===== src/rtl/gray_pkg.sv =====
// gray_pkg: shared types and helpers for the Gray count source (checker enabled by GRAY_CHECK_EN)
package gray_pkg;

   typedef enum logic {IDLE, OFFER} state_t;

   function automatic logic [31:0] bin2gray(input logic [31:0] x);
      return x ^ (x >> 1);
   endfunction

   function automatic int xor_pop(input logic [31:0] a, input logic [31:0] b);
      return $countones(a ^ b);
   endfunction

endpackage


===== src/rtl/gray_counter_src_if.sv =====
// gray_counter_src_if: control inputs and Gray/binary code offer with valid/ready handshake
interface gray_counter_src_if #(parameter int WIDTH = 3);

   logic             en;
   logic             up_dn;
   logic             load;
   logic [WIDTH-1:0] load_bin;
   logic             out_ready;
   logic             out_valid;
   logic [WIDTH-1:0] gray_q;
   logic [WIDTH-1:0] bin_q;
   logic             tc;
   logic             gray_err;

   modport master (
      input  en, up_dn, load, load_bin, out_ready,
      output out_valid, gray_q, bin_q, tc, gray_err
   );

   modport slave (
      output en, up_dn, load, load_bin, out_ready,
      input  out_valid, gray_q, bin_q, tc, gray_err
   );

endinterface


===== src/rtl/bin2gray_conv.sv =====
// bin2gray_conv: combinational binary-to-Gray converter
module bin2gray_conv #(
   parameter int WIDTH = 3
) (
   input  logic [WIDTH-1:0] bin,
   output logic [WIDTH-1:0] gray
);

   assign gray = bin ^ (bin >> 1);

endmodule


===== src/rtl/gray_counter_src.sv =====
// gray_counter_src: up/down counter offering registered Gray codes over valid/ready; define GRAY_CHECK_EN for the sticky one-bit-step checker
module gray_counter_src
   import gray_pkg::*;
#(
   parameter int WIDTH     = 3,
   parameter int RESET_VAL = 0
) (
   input logic              clk,
   input logic              rst,
   gray_counter_src_if.master bus
);

   localparam logic [WIDTH-1:0] RST_BIN  = RESET_VAL[WIDTH-1:0];
   localparam logic [WIDTH-1:0] RST_GRAY = WIDTH'(bin2gray(RESET_VAL));

   state_t           state, state_nxt;
   logic [WIDTH-1:0] bin_nxt, gray_nxt;
   logic             xfer, step, wrap;

   assign bus.out_valid = (state == OFFER);

   // Next count and next state: load beats any step, a step needs an accepted offer with en
   always_comb begin
      xfer      = bus.out_valid && bus.out_ready;
      step      = xfer && bus.en && !bus.load;
      wrap      = step && (bus.up_dn ? &bus.bin_q : ~|bus.bin_q);
      bin_nxt   = bus.load ? bus.load_bin
                : step     ? (bus.up_dn ? bus.bin_q + 1'b1 : bus.bin_q - 1'b1)
                :            bus.bin_q;
      state_nxt = bus.load       ? OFFER
                : (state == IDLE) ? (bus.en ? OFFER : IDLE)
                : (xfer && !bus.en) ? IDLE : OFFER;
   end

   bin2gray_conv #(.WIDTH(WIDTH)) u_conv (
      .bin  (bin_nxt),
      .gray (gray_nxt)
   );

   // Handshake state register
   always_ff @(posedge clk) begin
      if (rst) state <= IDLE;
      else     state <= state_nxt;
   end

   // Binary and Gray registers update together so the Gray output never glitches
   always_ff @(posedge clk) begin
      if (rst) begin
         bus.bin_q  <= RST_BIN;
         bus.gray_q <= RST_GRAY;
         bus.tc     <= 1'b0;
      end else begin
         bus.bin_q  <= bin_nxt;
         bus.gray_q <= gray_nxt;
         bus.tc     <= wrap;
      end
   end

`ifdef GRAY_CHECK_EN
   // Sticky flag: any counting step must flip exactly one Gray bit
   always_ff @(posedge clk) begin
      if (rst)                                                   bus.gray_err <= 1'b0;
      else if (step && xor_pop(32'(bus.gray_q), 32'(gray_nxt)) != 1) bus.gray_err <= 1'b1;
   end
`else
   assign bus.gray_err = 1'b0;
`endif

endmodule


===== src/flat_wrapper.sv =====
// flat-port wrapper written by rule: the top's interface ports become plain ports
module gray_counter_src_flat import gray_pkg::*;
#(
   parameter int WIDTH     = 3,
   parameter int RESET_VAL = 0
)
  (clk, rst, bus_en, bus_up_dn, bus_load, bus_load_bin, bus_out_ready, bus_out_valid, bus_gray_q, bus_bin_q, bus_tc, bus_gray_err);
  gray_counter_src_if #(.WIDTH(WIDTH)) bus_i ();
  input logic clk;
  input logic rst;
  input wire logic [$bits(bus_i.en)-1:0] bus_en;
  input wire logic [$bits(bus_i.up_dn)-1:0] bus_up_dn;
  input wire logic [$bits(bus_i.load)-1:0] bus_load;
  input wire logic [$bits(bus_i.load_bin)-1:0] bus_load_bin;
  input wire logic [$bits(bus_i.out_ready)-1:0] bus_out_ready;
  output wire logic [$bits(bus_i.out_valid)-1:0] bus_out_valid;
  output wire logic [$bits(bus_i.gray_q)-1:0] bus_gray_q;
  output wire logic [$bits(bus_i.bin_q)-1:0] bus_bin_q;
  output wire logic [$bits(bus_i.tc)-1:0] bus_tc;
  output wire logic [$bits(bus_i.gray_err)-1:0] bus_gray_err;
  assign bus_i.en = bus_en;
  assign bus_i.up_dn = bus_up_dn;
  assign bus_i.load = bus_load;
  assign bus_i.load_bin = bus_load_bin;
  assign bus_i.out_ready = bus_out_ready;
  assign bus_out_valid = bus_i.out_valid;
  assign bus_gray_q = bus_i.gray_q;
  assign bus_bin_q = bus_i.bin_q;
  assign bus_tc = bus_i.tc;
  assign bus_gray_err = bus_i.gray_err;
  gray_counter_src #(.WIDTH(WIDTH), .RESET_VAL(RESET_VAL)) u_core (.clk(clk), .rst(rst), .bus(bus_i));
endmodule

===== config.mk =====
export PLATFORM = ihp-sg13g2
export DESIGN_NAME = gray_counter_src_flat
export DESIGN_NICKNAME = d
export VERILOG_FILES = /design/src/rtl/gray_pkg.sv /design/src/rtl/gray_counter_src_if.sv /design/src/rtl/bin2gray_conv.sv /design/src/rtl/gray_counter_src.sv /design/src/flat_wrapper.sv
export SDC_FILE = /design/constraint.sdc
export NUM_CORES = 1
export LEC_CHECK = 0
export BUFFER_PORTS_ARGS = -buffer_cell sg13g2_buf_4
export CAP_MARGIN = 30
export CORE_AREA = 30 30 93 96
export DETAILED_ROUTE_END_ITERATION = 10
export DIE_AREA = 0 0 123 126
export GPL_TIMING_DRIVEN = 0
export HOLD_SLACK_MARGIN = 0.03
export PLACE_DENSITY = 0.37
export SETUP_SLACK_MARGIN = 0.1
export SYNTH_ARGS = -nofsm -noshare
export SYNTH_HDL_FRONTEND = slang
export SYNTH_HIERARCHICAL = 1
export SYNTH_SLANG_ARGS = --single-unit

===== constraint.sdc =====
create_clock -name clk -period 1.7 [get_ports clk]
set_input_delay 0.17 -clock clk [delete_from_list [all_inputs] [get_ports clk]]
set_output_delay 0.17 -clock clk [all_outputs]
set_load 0.05 [all_outputs]

* Yosys cells after proc, flatten, opt, wreduce, memory -nomap -nowiden
Index checks and enable logic that the tools add are counted.
** Storage, ports and cells
- Register bits after elaboration :: 8
- Bits in latches :: 0
- RAM bits :: 0
- Memory bits (read-only) :: 0
- Bits of input ports :: 9
- Output and inout port bits :: 9
- Logic and storage cells :: 25
- Memories :: 0
** Cells by class
- Add/sub/neg operators :: 2
- $mul :: 0
- Div/mod/pow operators :: 0
- Magnitude comparators :: 0
- Equal/unequal tests :: 0
- Shift operators :: 0
- Muxes and demuxes :: 8
- Bitwise operators :: 1
- Reduce and logical (&&, ||, !) cells :: 10
** Operators with widths (number)
- $mux 3 :: 3
- $logic_and 1x1->1 :: 5
- $mux 1 :: 5
- $add 3x1->3 const B :: 1
- $logic_not 1->1 :: 3
- $reduce_and 3->1 :: 1
- $reduce_or 3->1 :: 1
- $sub 3x1->3 const B :: 1
- $xor 3x2->3 :: 1

* Logic depth before layout (Yosys ltp)
- Word-level depth :: 6
- Gate-level depth with buffers :: 6
- Mapped depth without buffers :: 6

* Cells and area by module
The synthesis kept the hierarchy.
** Modules (own cells, without submodules)
- gray_counter_src :: times used 1, cells each 47, area an instance 753.0 um2, seq. area each 391.9 um2
- bin2gray_conv :: times used 1, cells each 3, area an instance 36.3 um2, seq. area each 0.0 um2

* Least setup slack after synthesis
Ideal clock, no wire load.
- Path kind :: register to register
- Start :: register u_core/bus.bin_q[0] (netlist name)
- End :: register u_core/bus.gray_q[1] (netlist name)
- Library setup time :: 119 ps
- Data arrival time :: 1069 ps
- Required time :: 1581 ps
- Path slack :: 511 ps
- Cell stages (with the launch flop) :: 6
- Path buffers :: 0
- Clock period less this slack :: 1189 ps
- Cell sequence :: dfrbpq_1 xnor2_1 nand3_1 a221oi_1 xor2_1 nor2b_1
** Between the ends
- Word-level cells in the longest chain between the ends :: 5
- Elaborated cells between the ends (all ways) :: 6
- Those cells by class :: add/sub (2); mux (3); bitwise (1)
** RTL lines
- $sub 3x1->3 / $add 3x1->3 (equally long branches) :: RTL line gray_counter_src.sv:28 : : step ? (bus.up_dn ? bus.bin_q + 1'b1 : bus.bin_q - 1'b1)
- $mux 3 * (2 in a row) :: RTL line gray_counter_src.sv:28
- $mux 3 * :: RTL line gray_counter_src.sv:27 : bin_nxt = bus.load ? bus.load_bin
- via u_core.bin_nxt[1] :: RTL line gray_counter_src.sv:17 : logic [WIDTH-1:0] bin_nxt, gray_nxt;
- $xor 3x2->3 * :: RTL line bin2gray_conv.sv:9 : assign gray = bin ^ (bin >> 1);
- via u_core.gray_nxt[1] :: RTL line gray_counter_src.sv:17
The timed path passes the listed nets; every way through them passes the cells marked *.
A chain may end at the register's enable or synchronous reset.

* Final worst setup path
- Start :: register u_core/bus.bin_q[0] (netlist name)
- End :: register u_core/bus.gray_q[1] (netlist name)
** Between the ends
- Word-level cells in the longest chain between the ends :: 5
- Elaborated cells between the ends (all ways) :: 6
- Those cells by class :: add/sub (2); mux (3); bitwise (1)
** RTL lines (RTL line)
- $sub 3x1->3 / $add 3x1->3 (equally long branches) :: gray_counter_src.sv:28
- $mux 3 * (2 in a row) :: gray_counter_src.sv:28
- $mux 3 * :: gray_counter_src.sv:27
- via u_core.bin_nxt[1] :: gray_counter_src.sv:17
- $xor 3x2->3 * :: bin2gray_conv.sv:9
- via u_core.gray_nxt[1] :: gray_counter_src.sv:17
Marked as above.

==> results.json <==
{
  "status": "complete, no violations",
  "dp_cells": 73,
  "syn-cell-area_um2": 789.3,
  "reg2reg_from": "u_core/bus.bin_q[0]",
  "clock_path_buffers": 2,
  "cts_hold_buf": 0,
  "cp-start-kind": "register",
  "root_buffer": "buf_2",
  "avgSynthCellArea_um2": 15.79,
  "p_int_uw": 342.2,
  "leakagePower_nw": 184.9,
  "synth_area_leaders": "dfrbpq_1, nor2_1, nor2b_1, and4_1, xnor2_1",
  "synth_top_area_frac": 0.4966,
  "rsz0062_at_grt": "no",
  "gp_congestion": 0.4776,
  "finalHoldViolCount": 0,
  "p_seq_frac": 0.629,
  "finalSetupTns_ps": 0,
  "skew_ps": 6.214,
  "grt-ovfl-total": 0,
  "antennaDiodeCount": 0,
  "combPwrFrac": 0.197,
  "ant_nets": 0,
  "numClockSinks": 8,
  "fp.dieH_um": 126,
  "crit_start": "u_core/bus.bin_q[0]",
  "antenna_found_initial": 0,
  "start_util": 0.1968,
  "ys_seq_area_frac": 0.4966,
  "syn_inst": 50,
  "yosysWarnings": 5,
  "ys_seq_elements": 8,
  "nNetsFinal": 87,
  "swShare": 0.2181,
  "drv_fanout": 0,
  "core-area_mm2": 0.004010,
  "drc": 0,
  "synth.most_common_cell": "dfrbpq_1",
  "clk_pin_slew_ps": 50,
  "vias": 371,
  "setup_viol": 0,
  "cts_max_level": 1,
  "portBuffers": 16,
  "die_area_mm2": 0.01550,
  "rows": 17,
  "postCtsSetupBuffers": 0,
  "grt_util_all_layers": 0.01682,
  "slew_headroom": 0.8929,
  "synth_top_flop_cell": "dfrbpq_1",
  "vias_per_cell": 4.882,
  "synthToLayoutAreaGrowth_pct": 39.31,
  "critPathMaxFanout": 6,
  "critPathArrivalTime_ps": 1170,
  "cp_data_required_time_ps": 1730,
  "grt_max_degree": 9,
  "power_density_mw_per_mm2": 398.2,
  "layout_min_cycle_time_ps": 1135,
  "wl_per_cell_um": 23.25,
  "ir_worst_vdd_mv": 2.590,
  "max_clock_freq_ghz": 0.8814,
  "worst-slew-pin-transition_ps": 268.4,
  "dr.pass1.iters": 2,
  "finalMaxSlewViolations": 0,
  "p_switching_uw": 95.50,
  "maxCapViolations": 0,
  "drive_above_1_share": 0.2632,
  "cts_resized": 0,
  "pwr-share-clk": 0.174,
  "cts_tree": "built",
  "nWellTaps": 0,
  "post-dp-hpwl_um": 1531,
  "first_global_vias": 365,
  "end_kind": "register",
  "cts_buffers": 3,
  "grt_pass1_wl_um": 2620,
  "synth_top_area_cell": "dfrbpq_1",
  "hp-class": "input pin to register",
  "fin_cells": 76,
  "fp.dieW_um": 123,
  "drtIter0Drc": 9,
  "insertion_delay_ps": 150,
  "hold_start": "rst",
  "wl_um": 1767,
  "pin_count": 18,
  "min_period_over_period": 0.6674,
  "yosysUniqueCellTypes": 23,
  "synthTopCellsByCount": "dfrbpq_1, nor2_1, nor2b_1, a21oi_1, nand3_1",
  "path_class": "register to register"
}
-- layer usage --
metal | routed length (µm) | vias to the layer above | global-route usage
Metal1 | - | 216 | -
Metal2 | 1045 | 149 | 0.04541
Metal3 | 698 | 6 | 0.02454
Metal4 | 23 | 0 | 0
Metal5 | 0 | - | 0
-- critical path, stage by stage (launching register included) --
cell	delay (ps)
dfrbpq_1	260
xnor2_1	130
nand3_1	100
a221oi_1	250
xor2_1	170
nor2b_1	100
-- final timing paths --
check                    endpoint  slack [ps]  depth (start not counted)
max          u_core/bus.gray_q[1]         570                          5
min          u_core/bus.out_valid         170                          2
max reg2reg  u_core/bus.gray_q[1]         570                          5
min reg2reg  u_core/bus.out_valid         340                          2
-- kinds of logic after synthesis --
kind of cell | share of synthesized area
AND/OR/NAND/NOR | 0.2943
buffers and inverters | 0.04138
AO/OA/AOI/OAI | 0.07586
flip-flops | 0.4966
other | 0.01839
XOR/XNOR | 0.07356
-- metrics by stage --
stage / util / area [µm²] / setup slack [ps] / total power [mW] / hold slack [ps]
2_1_floorplan: - / 840.1 / 511.1 / 0.3299 / 222.7
3_3_place_gp: 0.2674 / 1072 / 565.5 / 0.3670 / 324.4
3_5_place_dp: 0.2674 / 1072 / 563.3 / 0.3675 / 325.9
4_1_cts: 0.2742 / 1100 / 533.5 / 0.4453 / 175.0
5_1_grt: 0.2742 / 1100 / 457.4 / 0.4570 / 172.3
6_report: 0.2742 / 1100 / 565.5 / 0.4379 / 174.1
-- cell type report --
| type | instances | area [µm²] |
|---|---|---|
| Fill cell | 285 | 2910 |
| Multi-Input combinational cell | 35 | 350.2 |
| Tie cell | 9 | 65.32 |
| Timing Repair Buffer | 16 | 232.2 |
| Inverter | 3 | 18.14 |
| Sequential cell | 8 | 391.9 |
| Clock buffer | 3 | 27.22 |
| Buffer | 2 | 14.52 |
-- state kept, by name, indices dropped and copies added (netlist names) --
signal                flops
u_core/bus.tc             1
u_core/bus.gray_q         3
u_core/bus.bin_q          3
u_core/bus.out_valid      1
-- placed cells by master (no fill, tap or decap) --
master,n
nor2_1,7
a221oi_1,1
or2_1,1
and3_1,1
a21oi_1,3
xnor2_1,2
nand2b_1,1
buf_1,2
buf_4,16
nand2_1,1
nor2b_1,4
tielo,1
nand4_1,1
nand3_1,3
tiehi,8
buf_2,3
o21ai_1,2
inv_2,1
nor3_1,2
inv_1,2
and2_1,1
and4_1,2
xor2_1,2
or3_1,1
dfrbpq_1,8
-- power by group through the flow --
stage          sequential (mW)  clock [mW]  combinational [mW]
6_report                 0.275      0.0762              0.0863
5_1_grt                  0.276      0.0867              0.0945
4_1_cts                  0.275      0.0815              0.0885
3_5_place_dp             0.279           0              0.0883
3_3_place_gp             0.279           0              0.0881
2_1_floorplan            0.299           0              0.0308
(Power assumes the default switching activity.)
